### config.mk
export PLATFORM = ihp-sg13g2
export DESIGN_NAME = demux_dest_buf
export DESIGN_NICKNAME = d
export VERILOG_FILES = /design/src/rtl/demux_dest_buf.sv
export SDC_FILE = /design/constraint.sdc
export NUM_CORES = 1
export LEC_CHECK = 0
export ABC_AREA = 1
export BUFFER_PORTS_ARGS = -buffer_cell sg13g2_buf_2
export CAP_MARGIN = 20
export CORE_ASPECT_RATIO = 1.2
export CORE_MARGIN = 30
export CORE_UTILIZATION = 58
export DETAILED_ROUTE_END_ITERATION = 16
export HOLD_SLACK_MARGIN = 0.15
export PLACE_DENSITY = 0.89
export SLEW_MARGIN = 20
export SYNTH_ARGS = -nofsm -noshare
export SYNTH_HDL_FRONTEND = slang
export SYNTH_SLANG_ARGS = --single-unit
### constraint.sdc
create_clock -name clk -period 1.34 [get_ports clk]
set_input_delay 0.268 -clock clk [delete_from_list [all_inputs] [get_ports clk]]
set_output_delay 0.268 -clock clk [all_outputs]
set_load 0.05 [all_outputs]
### src/rtl/demux_dest_buf.sv
// Destination demux feeding one first-word-fall-through FIFO per output channel.
// The word is routed by dest_in and each channel is drained independently through pop[k].

module demux_dest_buf_chan #(
    parameter int DATA_W = 8,
    parameter int DEPTH  = 4,
    parameter int AW     = $clog2(DEPTH),
    parameter int CW     = AW + 1
) (
    input  logic              clk,
    input  logic              reset,
    input  logic              push_i,
    input  logic              pop_i,
    input  logic [DATA_W:0]   wdata_i,
    output logic [DATA_W:0]   head_o,
    output logic [CW-1:0]     count_o
);
    logic [DATA_W:0] mem_q [DEPTH];
    logic [AW-1:0]   wr_ptr_q, wr_ptr_d, rd_ptr_q, rd_ptr_d;
    logic [CW-1:0]   cnt_q, cnt_d;
    logic            do_pop;

    // push_i arrives already qualified against full, so only pop needs gating here
    assign do_pop = pop_i && (cnt_q != '0);

    always_comb begin
        wr_ptr_d = wr_ptr_q;
        rd_ptr_d = rd_ptr_q;
        cnt_d    = cnt_q;
        if (push_i) wr_ptr_d = wr_ptr_q + AW'(1);
        if (do_pop) rd_ptr_d = rd_ptr_q + AW'(1);
        case ({push_i, do_pop})
            2'b10:   cnt_d = cnt_q + CW'(1);
            2'b01:   cnt_d = cnt_q - CW'(1);
            default: cnt_d = cnt_q;
        endcase
    end

    always_ff @(posedge clk or posedge reset) begin
        if (reset) begin
            wr_ptr_q <= '0;
            rd_ptr_q <= '0;
            cnt_q    <= '0;
        end else begin
            wr_ptr_q <= wr_ptr_d;
            rd_ptr_q <= rd_ptr_d;
            cnt_q    <= cnt_d;
        end
    end

    always_ff @(posedge clk) begin
        if (push_i) mem_q[wr_ptr_q] <= wdata_i;
    end

    assign head_o  = mem_q[rd_ptr_q];
    assign count_o = cnt_q;
endmodule

module demux_dest_buf #(
    parameter int DATA_W = 8,
    parameter int DEST_W = 1,
    parameter int DEPTH  = 4,
    parameter int N      = 1 << DEST_W,
    parameter int CW     = $clog2(DEPTH) + 1
) (
    input  logic                clk,
    input  logic                reset,
    input  logic                valid_in,
    input  logic [DATA_W-1:0]   data_in,
    input  logic [DEST_W-1:0]   dest_in,
    input  logic                class_in,
    output logic                ready_in,
    input  logic [N-1:0]        pop,
    output logic [N*DATA_W-1:0] data_out,
    output logic [N-1:0]        class_out,
    output logic [N-1:0]        valid_out,
    output logic [N-1:0]        full,
    output logic [N*CW-1:0]     count
);
    logic [N-1:0][DATA_W-1:0] data_w;
    logic [N-1:0][DATA_W:0]   head_w;
    logic [N-1:0][CW-1:0]     cnt_w;
    logic [N-1:0]             push_w;

    assign ready_in = ~full[dest_in];

    for (genvar g = 0; g < N; g++) begin : g_chan
        assign push_w[g] = valid_in && ready_in && (dest_in == DEST_W'(g));

        demux_dest_buf_chan #(
            .DATA_W (DATA_W),
            .DEPTH  (DEPTH)
        ) u_chan (
            .clk     (clk),
            .reset   (reset),
            .push_i  (push_w[g]),
            .pop_i   (pop[g]),
            .wdata_i ({class_in, data_in}),
            .head_o  (head_w[g]),
            .count_o (cnt_w[g])
        );

        assign data_w[g]    = head_w[g][DATA_W-1:0];
        assign class_out[g] = head_w[g][DATA_W];
        assign full[g]      = (cnt_w[g] == CW'(DEPTH));
        assign valid_out[g] = (cnt_w[g] != '0);
    end

    assign data_out = data_w;
    assign count    = cnt_w;
endmodule

==> results by stage, run 1 <==
Drt:
- The post-detailed-route via-to-cell ratio is 5.805.
- The routed wirelength normalized by instance count is 24.30 µm.
- In the routed design, unresolved DRC markers number 0.
- The final layout contains routed wiring with a total length of 14360 µm.
- The number of vias in the routed layout is 3431.
- The number of DRC markers after the initial detailed-route iteration is 265.
- The first detailed-routing pass ran for 5 iterations.
- In this run the remaining antenna-violating nets after routing total 0.

Floorplanning:
- The die width is 161.1 µm.
- The die covers 29220 µm².
- The placement row count is 32.
- 44 I/O pins were placed.
- The region available for standard cell placement spans 12190 µm².
- For this floorplan the total number of well-tap instances is 0.
- The starting density of the core is 58.36%.
- From bottom edge to top edge, the die measures 181.3 µm.

Critical path:
- The critical setup path kind is flop to output pin.
- The maximum fanout encountered on the critical timing path is 7.
- The worst register-to-register path begins at g_chan[1].u_chan.count_o[0].
- The kind of end point of the critical path is an output pin.
- Tracing the worst setup path back leads to its startpoint at g_chan[1].u_chan.rd_ptr_q[0].
- The data arrival at the endpoint of the critical path is 1.08 ns.
- For the worst setup path, the data required time is 1.07 ns.
- The nature of the critical path startpoint is a flop.

Place:
- At the end of routability-driven placement, the weighted congestion stood at 0.4916.
- The placed instances occupy a cell area of 8156 µm².
- In this run the tool buffered the top-level ports with 43 buffer cells.
- After detailed placement, the design holds a cell count of 557.
- The final HPWL from detailed placement is 10180 µm.
- The worst slack at placement is 0.09404 ns.

Final layout:
- Summing all multi-input logic gate instances after layout gives 2660 µm².
- For this run, the number of standard cells in the final layout without fillers is 591.
- Across the whole layout, storage elements account for 4224 µm².
- 0 antenna diodes ended up in the layout.
- The number of nets in the layout is 598.
- The area growth from synthesis to layout is 28.68%.
- Leaving out fill and tap cells, the most frequent cells in the layout are sg13g2_nand2_1, sg13g2_dfrbpq_1, sg13g2_tiehi, sg13g2_o21ai_1, sg13g2_a21oi_1.
- The share of the core filled with cells is 75.10%.
- The most common library cell in the layout ignoring fill and taps is sg13g2_nand2_1.
- Of the cells placed in the final design, the portion with a size suffix greater than 1 is 20.81%.
- The area of all placed cells without fillers is 9157 µm².
- The layout has 484 filler cells.

Run status:
- The checks that failed: max-fanout violations, negative setup slack.
- The run finished, with violations left.

Min path:
- The startpoint identified for the worst hold timing path is pop[0].
- The type of the most critical hold path is input pin to flop.

Logic synthesis:
- The cell type contributing the most total cell area after synthesis is sg13g2_dfrbpq_1.
- Synthesis inferred 86 register bits.
- The summed instance area of the synthesized netlist is 7116 µm².
- Synthesis handed over a netlist of 424 instances.
- The netlist uses 20 different library cells.
- The fraction of synthesized cell area taken by the top area cell type is 59.21%.
- Ranked by total cell area, the synthesized netlist is headed by sg13g2_dfrbpq_1, sg13g2_nand2_1, sg13g2_o21ai_1, sg13g2_a21oi_1, sg13g2_a22oi_1.
- The post-synthesis area per instance is 16.78 µm².
- For this run, the number of Yosys warnings is 1.
- Sequential cells were found to cover 59.21% of the synthesized design area.

Global route:
- The via count of the first global-routing pass came to 3227.
- The initial antenna violation count is 0.
- The first global-routing pass estimated 20920 µm of wire.
- The largest net degree at the start of global routing is 17.
- For this run the aggregate overflow at the end of global routing stands at 0.
- The all-layer global routing usage is 6.348%.

Job:
- The tool flagged a number of max-cap violations equal to 0.

Clock network:
- The H-tree generated during clock tree synthesis spans 4 levels.
- Counting the buffers created by CTS gives 17.
- The clock insertion delay at the later pin of the skew report is 0.34 ns.
- The CTS sink count is 86.
- TritonCTS built the clock tree.
- Counting along the longest clock path gives a buffer depth of 2.
- Clock-pin slew was measured on the worst setup and hold paths at 0.03 ns.
- The root buffer cell is sg13g2_buf_4.

Pwr:
- Power spread over the standard cell area amounts to 1316 nW/µm².
- Summed over all cells, the static leakage comes to 265.8 nW.
- Summing internal, switching and leakage power gives 0.01205 W.
- Across the VDD grid, the largest voltage drop is 11790 µV.

Timing:
- The number of max-slew violations in the final report came to 0.
- The tightest slew margin relative to the limit is 89.83%.
- The routed design could run at a clock period as short as 1.345 ns.
- The final setup violation count is 1.
- After layout, the worst setup slack is -0.004970 ns.
- The fraction of the cycle the final worst path needs is 100.4%.
- The max-fanout violation count is 1.
- The final worst clock skew is 0.006124 ns.
- Setup repair after global routing could not meet its margin everywhere.
- The final hold violation count came to 0.
- The maximum operating frequency is 743.5 MHz.
- For the pin with the worst max-slew slack, the measured transition is 0.2551 ns.
report_power, final:
group	switching, W	total (W)	internal (W)
sequential	0.000580	0.00577	0.00519
combinational	0.00270	0.00469	0.00198
clock	0.000668	0.00159	0.000923
total	0.00395	0.0120	0.00810
stage by stage:
stage	hold WS (ns)	setup TNS, ns
after global routing	0.1698	-0.6681
after CTS	0.1527	-0.1090
after floorplan	0.2675	0
after detailed placement	0.2823	0
after global placement	0.2778	0
final	0.1788	-0.004970
critical path, stage by stage (launching register included):
cell and delay (ns):
sg13g2_dfrbpq_2 0.23, sg13g2_buf_8 0.11, sg13g2_buf_1 0.08, sg13g2_a21oi_2 0.05, sg13g2_a22oi_1 0.14, sg13g2_buf_8 0.13
cells in the mapped netlist:
cell type,number
sg13g2_buf_2,4
sg13g2_o21ai_1,57
sg13g2_a21oi_1,54
sg13g2_tiehi,1
sg13g2_nor2_1,21
sg13g2_nand2b_1,2
sg13g2_a22oi_1,18
sg13g2_inv_1,25
sg13g2_nor2_2,2
sg13g2_nand3_1,4
sg13g2_nand2_2,7
sg13g2_nor2b_2,2
sg13g2_nor2b_1,4
sg13g2_buf_4,3
sg13g2_buf_1,8
sg13g2_nand2_1,110
sg13g2_xnor2_1,12
sg13g2_nor3_2,2
sg13g2_buf_8,2
sg13g2_dfrbpq_1,86
registers in the layout (all words and copies together) (netlist names):
| name | cells |
|---|---|
| g_chan.u_chan.mem_q | 72 |
| g_chan.u_chan.rd_ptr_q | 4 |
| g_chan.u_chan.wr_ptr_q | 4 |
| g_chan.u_chan.count_o | 6 |
final cells by class:
class                      count  area share (%)
clock buffer                  17           4.280
timing repair buffer          86           12.52
sequential                    86           46.13
multi-input combinational    295           29.05
inverter                      25           1.724
clock inverter                10          0.5944
tie                           72           5.706
routing by layer:
metal / global-route usage, % / routed length, µm / up-vias
Metal2: 17.86 / 8083 / 1553
Metal5: 0 / 2 / -
Metal1: - / - / 1736
Metal4: 0.04584 / 920 / 2
Metal3: 8.553 / 5357 / 140
worst paths after layout:
kind | cells past startpoint | slack [ns] | endpoint
hold reg to reg | 2 | 0.29 | g_chan[1].u_chan.mem_q[1][7]
max in group asynchronous | 3 | 0.74 | g_chan[0].u_chan.count_o[0]
setup reg to reg | 7 | 0.09 | g_chan[1].u_chan.mem_q[1][4]
min in group asynchronous | 2 | 0.31 | g_chan[1].u_chan.rd_ptr_q[1]
hold / removal | 3 | 0.18 | g_chan[0].u_chan.rd_ptr_q[0]
setup / recovery | 5 | -0.005 | data_out[10]
repair_timing:
item,4_1_cts,5_1_grt
setup buffers,1,5
endpoints found under the setup margin,19,19
endpoints found under the hold margin,0,1
gates resized for setup,34,55
pin swaps,5,10
hold buffers,0,1
cell families after synthesis:
group	synth area share (%)
buffers and inverters	4.513
flip-flops	59.21
AND/OR/NAND/NOR	16.83
AO/OA/AOI/OAI	16.90
other	0.1020
XOR/XNOR	2.448
No activity file was read; power rests on OpenSTA's default activity.
==> run 2, diff against run 1 <==
--- a/config.mk
+++ b/config.mk
@@ -8,9 +8,11 @@
 export ABC_AREA = 1
 export BUFFER_PORTS_ARGS = -buffer_cell sg13g2_buf_2
 export CAP_MARGIN = 20
+export CELL_PAD_IN_SITES_DETAIL_PLACEMENT = 0
+export CELL_PAD_IN_SITES_GLOBAL_PLACEMENT = 1
 export CORE_ASPECT_RATIO = 1.2
 export CORE_MARGIN = 30
-export CORE_UTILIZATION = 58
+export CORE_UTILIZATION = 47
 export DETAILED_ROUTE_END_ITERATION = 16
 export HOLD_SLACK_MARGIN = 0.15
 export PLACE_DENSITY = 0.89
==> run 2 against run 1 <==
Against the previous run:
- the flow still finishes with violations (max-fanout violations, negative setup slack)
- fmax decreased by 0.21%
- clock-buffer cell count is the same
- flip-flop and latch count did not move
- critical path depth up 1
- sequential share of layout area down 1.0 points
- worst setup slack worse by 0.0028 ns
- combinational power grew 5.5%
- die area grew 15%
- non-clock buffer count increased by 1
- register-to-register slack better by 0.06 ns
- routed wire length is 11% lower
- global-route usage down 1.1 points
- largest cell class unchanged
- highest routed layer unchanged
==> results by stage, run 2 (synthesis gave the netlist of run 1 again) <==
Critical path:
- The flop-to-flop setup slack is 0.15 ns (+0.06 ns).
- The critical setup path kind is flop to output pin.
- The nature of the critical path startpoint is a flop.
- The required time at the endpoint of the critical path is 1.07 ns (about the same).
- The kind of end point of the critical path is an output pin.
- The maximum fanout encountered on the critical timing path is 8 (+1).
- The data arrival at the endpoint of the critical path is 1.08 ns (about the same).

Drt:
- The number of DRC markers after the initial detailed-route iteration is 157 (-41%).
- The number of vias in the routed layout is 3251 (-5.2%).
- The post-detailed-route via-to-cell ratio came to 5.492 (-5.4%).
- The wire length reported by the detailed router is 12840 µm (-11%).
- The routed wirelength normalized by instance count is 21.68 µm (-11%).
- The Metal4 wire length is 246 µm (-73%).
- The number of routed nets with antenna violations is 0 (unchanged).
- The number of detailed-routing iterations run before antenna repair is 4 (-1).
- The Metal3 layer wire length in the routed design is 5169 µm (-3.5%).
- The post-detailed-route DRC marker count is 0 (unchanged).
- The Metal2 layer wirelength in the final routing is 7417 µm (-8.2%).

Clock network:
- The number of buffers added by the clock tree synthesis step is 17 (unchanged).
- The clock edge transition at the registers on the reported setup and hold paths is 0.04 ns (about the same).
- The maximum number of buffers from clock root to sink was 2 (unchanged).
- The CTS sink count is 86 (unchanged).
- The tree is rooted in a sg13g2_buf_4.
- The clock insertion delay at the later pin of the skew report is 0.34 ns (about the same).
- TritonCTS built the clock tree.
- The number of H-tree levels was 4 (unchanged).

Final layout:
- The number of flip-flops in the largest register was 72 (unchanged).
- The library cell used most frequently in the layout, excluding fill and tap cells, is sg13g2_nand2_1.
- The number of nets in the layout came to 599 (+0.17%).
- More flip-flops sit in one register than any other, and that register is g_chan.u_chan.mem_q.
- The number of diodes came to 0 (unchanged).
- Leaving out fill and tap cells, the most frequent cells in the layout are sg13g2_nand2_1, sg13g2_dfrbpq_1, sg13g2_tiehi, sg13g2_o21ai_1, sg13g2_buf_8.
- The share of layout cells above drive strength 1 came to 22.64% (+1.8 points).
- The filler cell count was 737 (+52%).
- The number of non-filler instances in the completed layout was 592 (+0.17%).
- The area growth from synthesis to final layout is 31.54%.

Global route:
- The first-pass GRT wire length was 20080 µm (-4.0%).
- The via count of the first global-routing pass is 3248 (+0.65%).
- The largest net degree at the start of global routing is 17 (unchanged).
- The initial antenna violation count came to 0 (unchanged).
- The all-layer global routing usage came to 5.229% (-1.1 points).
- The sum of overflow across all layers after global routing is 0 (unchanged).

Timing:
- The transition time at the pin with the least slew margin was 0.2891 ns (+0.03397 ns).
- The final worst-path setup slack was -0.007779 ns (-0.002808 ns).
- The final worst clock skew is 0.004052 ns (-0.002072 ns).
- The final period demand of the worst path is 1.348 ns (+0.002808 ns).
- The tightest slew margin relative to the limit is 88.47% (-1.4 points).
- The final hold violation count is 0 (unchanged).
- The number of max-slew violations in the final report is 0 (unchanged).
- The setup TNS after final layout is -0.01727 ns (-0.01230 ns).
- The fraction of the cycle the final worst path needs is 100.6% (+0.21 points).
- The worst hold slack across all endpoints is 0.2018 ns (+0.02294 ns).
- The maximum operating frequency is 742.0 MHz (-0.21%).
- The max-fanout violation count came to 1 (unchanged).
- Setup repair after global routing could not meet its margin everywhere.
- The final setup violation count is 3 (+2).

Floorplanning:
- The die width was 172.3 µm (+7.0%).
- The number of tapcells was 0 (unchanged).
- The die footprint is 33570 µm² (+15%).
- The starting density of the core came to 48.09% (-10 points).
- The placeable core region is 14800 µm² (+21%).
- The I/O pin count was 44 (unchanged).
- The vertical die dimension was 194.8 µm (+7.4%).
- The placement row count is 35 (+9.4%).

Run status:
- The final reports fail on max-fanout violations, negative setup slack.
- The run finished, with violations left.

Place:
- The post-placement cell count is 559 (+0.36%).
- The worst slack at placement is 0.1420 ns (+0.04793 ns).
- The weighted congestion reported at the end of routability-driven placement is 0.4855 (-1.2%).
- The final HPWL from detailed placement is 9737 µm (-4.3%).
- The count of buffers from port buffering is 43 (unchanged).

Min path:
- The type of the most critical hold path is input pin to flop.

Job:
- The reported max-cap violation count is 0 (unchanged).

Pwr:
- The total power draw is 0.01225 W (+1.7%).
- The static power due to leakage came to 409.0 nW (+54%).
- The worst ir drop on vdd is 40090 µV (+240%).
- The areal power density over the cells is 1309 nW/µm² (-0.50%).
run 2: area by class of cell:
cell class,count,area (µm²),share of cell area [%]
sequential,86,4222,45.11
multi-input combinational,295,2674,28.57
timing repair buffer,87,1344,14.36
tie,72,522.5,5.582
clock buffer,17,391.9,4.187
inverter,25,150.6,1.609
clock inverter,10,54.43,0.5815
run 2: repair_timing:
item	4_1_cts	5_1_grt
pin swaps	6	15
endpoints found under the hold margin	1	0
setup endpoints to repair	18	20
setup buffers	3	2
gates resized for setup	55	49
cloned	0	0
hold buffers	1	0
run 2: stage by stage:
step / util (%) / area (µm²)
final: 63.26 / 9360
after global routing: 63.26 / 9360
after CTS: 61.12 / 9043
after detailed placement: 55.45 / 8205
after global placement: 55.35 / 8190
after floorplan: - / 7635
run 2: report_power, final:
group	internal [W]	switching, W	total, W
clock network	0.000923	0.000657	0.00158
registers	0.00519	0.000536	0.00572
logic	0.00227	0.00268	0.00495
run 2: path summary, 6_finish.rpt:
path	start	endpoint	cells past startpoint
max in group asynchronous	reset	g_chan[0].u_chan.count_o[1]	3
min	pop[1]	g_chan[1].u_chan.rd_ptr_q[0]	3
max	g_chan[0].u_chan.rd_ptr_q[0]	data_out[0]	6
max reg2reg	g_chan[1].u_chan.count_o[0]	g_chan[1].u_chan.mem_q[0][0]	8
min reg2reg	g_chan[0].u_chan.mem_q[0][8]	g_chan[0].u_chan.mem_q[0][8]	2
min in group asynchronous	reset	g_chan[1].u_chan.count_o[0]	2
run 2: metal layers:
metal / track usage, % / vias up / part of all wire, %
Metal1: - / 1738 / -
Metal2: 13.40 / 1456 / 58
Metal3: 8.011 / 55 / 40
Metal4: 0 / 2 / 1.9
Metal5: 0 / - / 0.016
run 2: critical path: stages (launching register included):
cell	delay, ns
sg13g2_dfrbpq_2	0.20
sg13g2_buf_8	0.08
sg13g2_buf_16	0.07
sg13g2_buf_16	0.07
sg13g2_a21oi_2	0.05
sg13g2_a22oi_1	0.14
sg13g2_buf_8	0.13
==> run 3, diff against run 2 <==
--- a/config.mk
+++ b/config.mk
@@ -12,10 +12,11 @@
 export CELL_PAD_IN_SITES_GLOBAL_PLACEMENT = 1
 export CORE_ASPECT_RATIO = 1.2
 export CORE_MARGIN = 30
-export CORE_UTILIZATION = 47
+export CORE_UTILIZATION = 50
 export DETAILED_ROUTE_END_ITERATION = 16
+export GPL_TIMING_DRIVEN = 0
 export HOLD_SLACK_MARGIN = 0.15
-export PLACE_DENSITY = 0.89
+export PLACE_DENSITY = 0.94
 export SLEW_MARGIN = 20
 export SYNTH_ARGS = -nofsm -noshare
 export SYNTH_HDL_FRONTEND = slang
==> constraint.sdc (replaced) <==
create_clock -name clk -period 1.67 [get_ports clk]
set_input_delay 0.334 -clock clk [delete_from_list [all_inputs] [get_ports clk]]
set_output_delay 0.334 -clock clk [all_outputs]
set_load 0.05 [all_outputs]
==> run 3 against run 2 <==
Against the previous run:
- the run ends with max-fanout violations unresolved
- register-to-register slack barely moved
- non-clock buffer count rose by 6
- global-route usage rose by 0.78 points
- design area fell by 3.7%
- first-iteration DRC count rose by 8.3%
- clock power fell by 20%
- combinational power fell by 29%
- clock skew rose by 0.0056 ns
- routed wire length rose by 11%
- cell count rose by 1.0%
- clock-buffer cell count did not move
==> results by stage, run 3 (synthesis gave the netlist of run 1 again) <==
Drt:
- The wire length reported by the detailed router was 14310 µm (+11%).
- The top layer reached by signal wires is Metal4.
- The Metal2 layer wirelength in the final routing is 8474 µm (+14%).
- The post-detailed-route via-to-cell ratio is 5.473 (-0.33%).
- The Metal4 wire length is 462 µm (+88%).
- The number of routed nets with antenna violations was 0 (unchanged).
- The number of detailed-routing iterations run before antenna repair is 4 (unchanged).
- The routed wirelength normalized by instance count is 23.92 µm (+10%).
- The post-detailed-route DRC marker count is 0 (unchanged).
- The number of DRC markers after the initial detailed-route iteration came to 170 (+8.3%).
- The number of vias in the routed layout is 3273 (+0.68%).
- The Metal3 layer wire length in the routed design is 5369 µm (+3.9%).

Critical path:
- The flop-to-flop setup slack is 0.16 ns (about the same).
- The endpoint of the lowest-slack register-to-register path is g_chan[0].u_chan.mem_q[2][8].
- The worst reg2reg path depth is 11 (+3).
- The most prevalent standard cell on the critical path is sg13g2_buf_8.
- The critical path's largest stage delay is 0.17 ns (-0.03 ns).
- The worst path buffer plus inverter count is 5 (+1).
- The worst setup path is launched from a flop.
- The maximum fanout encountered on the critical timing path was 8 (unchanged).
- Walking the worst path, the cells encountered are buf_1, buf_8, inv_1, buf_8, a21oi_1, a22oi_1, buf_8.
- The kind of end point of the critical path is an output pin.
- The required time at the endpoint of the critical path was 1.34 ns (+0.27 ns).
- The slowest library cell on the worst path is sg13g2_dfrbpq_1.
- The setup path with the least slack is of type flop to output pin.
- The cell family with the largest share of critical-path delay is buffers and inverters.
- The startpoint of the most critical register-to-register path is g_chan[0].u_chan.count_o[0].
- The data arrival at the endpoint of the critical path was 1.26 ns (+0.18 ns).

Min path:
- In this run the worst hold path is classified as input pin to flop.
- In this run the most critical hold path is launched from pop[0].
- The hold-critical path depth is 3 (unchanged).
- The worst hold path terminates at g_chan[0].u_chan.rd_ptr_q[0].

Clock network:
- The clock insertion delay at the later pin of the skew report is 0.34 ns (about the same).
- TritonCTS built the clock tree.
- The clock edge transition at the registers on the reported setup and hold paths was 0.03 ns (about the same).
- The CTS sink count is 86 (unchanged).
- The maximum number of buffers from clock root to sink is 2 (unchanged).
- The cell sitting at the root of the clock tree is a sg13g2_buf_4.
- The number of buffers added by the clock tree synthesis step is 17 (unchanged).
- The quantity of hold-fixing buffers added after cts is 0 (-1).
- The number of H-tree levels is 4 (unchanged).

Final layout:
- The filler cell count is 698 (-5.3%).
- The number of flip-flops in the largest register is 72 (unchanged).
- The number of nets in the layout is 605 (+1.0%).
- The combined area of the multi-input logic cells came to 2575 µm² (-3.7%).
- The area growth from synthesis to final layout is 26.62%.
- The register area is 4215 µm² (-0.17%).
- The share of layout cells above drive strength 1 was 16.89% (-5.7 points).
- The most flop-heavy register is g_chan.u_chan.mem_q.
- The most common library cell in the layout ignoring fill and taps is sg13g2_nand2_1.
- The library cells used most frequently in the layout, excluding fill and tap cells, are sg13g2_nand2_1, sg13g2_dfrbpq_1, sg13g2_tiehi, sg13g2_o21ai_1, sg13g2_a21oi_1.
- The number of diodes was 0 (unchanged).

Floorplanning:
- The vertical die dimension was 190.7 µm (-2.1%).
- The starting density of the core came to 51.04% (+2.9 points).
- The placeable core region is 13940 µm² (-5.8%).
- The die width came to 168.9 µm (-2.0%).
- The I/O pin count is 44 (unchanged).
- The placement row count is 34 (-2.9%).
- The die footprint is 32210 µm² (-4.1%).
- The number of tapcells is 0 (unchanged).

Timing:
- The fraction of the cycle the final worst path needs is 95.19%.
- Timing would allow up to 629.1 MHz.
- Setup repair after global routing left no endpoint under its margin.
- The final worst clock skew is 0.009603 ns (+0.005550 ns).
- The tightest slew margin relative to the limit is 90.94% (+2.5 points).
- The final hold violation count is 0 (unchanged).
- The number of max-slew violations in the final report is 0 (unchanged).
- The setup TNS after final layout is 0 ns (+0.01727 ns).
- The transition time at the pin with the least slew margin is 0.2271 ns (-0.06196 ns).
- The final period demand of the worst path is 1.590 ns.
- The final setup violation count was 0 (-3).
- The final worst-path setup slack is 0.08035 ns (+0.08813 ns).
- The max-fanout violation count is 1 (unchanged).

Global route:
- The initial antenna violation count is 0 (unchanged).
- The largest net degree at the start of global routing is 17 (unchanged).
- The first-pass GRT wire length is 21820 µm (+8.6%).
- The all-layer global routing usage is 6.009% (+0.78 points).
- The sum of overflow across all layers after global routing is 0 (unchanged).
- The via count of the first global-routing pass is 3355 (+3.3%).

Place:
- The count of buffers from port buffering came to 43 (unchanged).
- The worst slack at placement is -0.04498 ns (-0.1870 ns).
- The final HPWL from detailed placement is 11010 µm (+13%).
- The weighted congestion reported at the end of routability-driven placement is 0.4775 (-1.6%).

Pwr:
- The worst ir drop on vdd is 7394 µV (-82%).
- The areal power density over the cells came to 1031 nW/µm² (-21%).
- The static power due to leakage is 365.3 nW (-11%).

Job:
- The reported max-cap violation count was 0 (unchanged).

Run status:
- The final reports fail on max-fanout violations.
- The flow ran to the end, but the final reports show violations.
-- run 3: what timing repair did --
| action | 4_1_cts | 5_1_grt |
|---|---|---|
| endpoints found under the hold margin | 0 | 0 |
| setup buffers | 0 | 4 |
| endpoints found under the setup margin | 14 | 34 |
| resized for setup | 30 | 26 |
| pin swaps | 2 | 4 |
-- run 3: worst max-delay path by stage --
stage | startpoint | to | slack (ns) | depth (start not counted)
after detailed placement | dest_in | g_chan[0].u_chan.mem_q[1][4] | -0.04 | 9
final | g_chan[1].u_chan.rd_ptr_q[1] | data_out[14] | 0.08 | 7
after global routing | g_chan[0].u_chan.rd_ptr_q[0] | data_out[0] | 0.002 | 7
after floorplan | g_chan[1].u_chan.count_o[0] | ready_in | 0.20 | 4
after global placement | dest_in | g_chan[0].u_chan.mem_q[2][7] | 0.26 | 7
after CTS | g_chan[0].u_chan.rd_ptr_q[0] | data_out[4] | 0.0009 | 7
-- run 3: layout make-up --
class | instances | area share, %
multi-input combinational | 295 | 28.57
clock buffer | 17 | 4.350
sequential | 86 | 46.78
buffer | 16 | 2.235
clock inverter | 10 | 0.6041
timing repair buffer | 77 | 10.13
inverter | 25 | 1.530
tie | 72 | 5.799
-- run 3: power breakdown --
group | total [W] | switching [W] | internal [W]
sequential | 0.00452 | 0.000371 | 0.00415
clock | 0.00127 | 0.000530 | 0.000740
combinational | 0.00350 | 0.00212 | 0.00138
total | 0.00929 | 0.00302 | 0.00627
-- run 3: stage by stage --
stage	cell area, µm²	hold slack, ns	power [W]	util, %	cells
2_1_floorplan	7631	0.2675	0.006565	-	495
3_3_place_gp	8021	0.2776	0.007359	57.54	538
3_5_place_dp	8239	0.2819	0.007576	59.10	568
4_1_cts	8816	0.2265	0.009076	63.24	595
5_1_grt	9010	0.2476	0.009793	64.63	598
6_report	9010	0.2305	0.009293	64.63	598
-- run 3: layer usage --
| metal | vias up | GRT usage (%) |
|---|---|---|
| Metal3 | 76 | 8.578 |
| Metal4 | 0 | 0 |
| Metal5 | - | 0 |
| Metal1 | 1751 | - |
| Metal2 | 1446 | 16.35 |
-- run 3: worst reg2reg max path: stages, from the launching register on --
cell and delay [ns]:
sg13g2_dfrbpq_1 0.21, sg13g2_nor2_2 0.11, sg13g2_nand2_2 0.07, sg13g2_nand3_1 0.10, sg13g2_buf_1 0.10, sg13g2_nor2_2 0.04, sg13g2_nand2_2 0.04, sg13g2_buf_1 0.19
sg13g2_buf_4 0.17, sg13g2_buf_1 0.21, sg13g2_nand2_1 0.09, sg13g2_o21ai_1 0.05
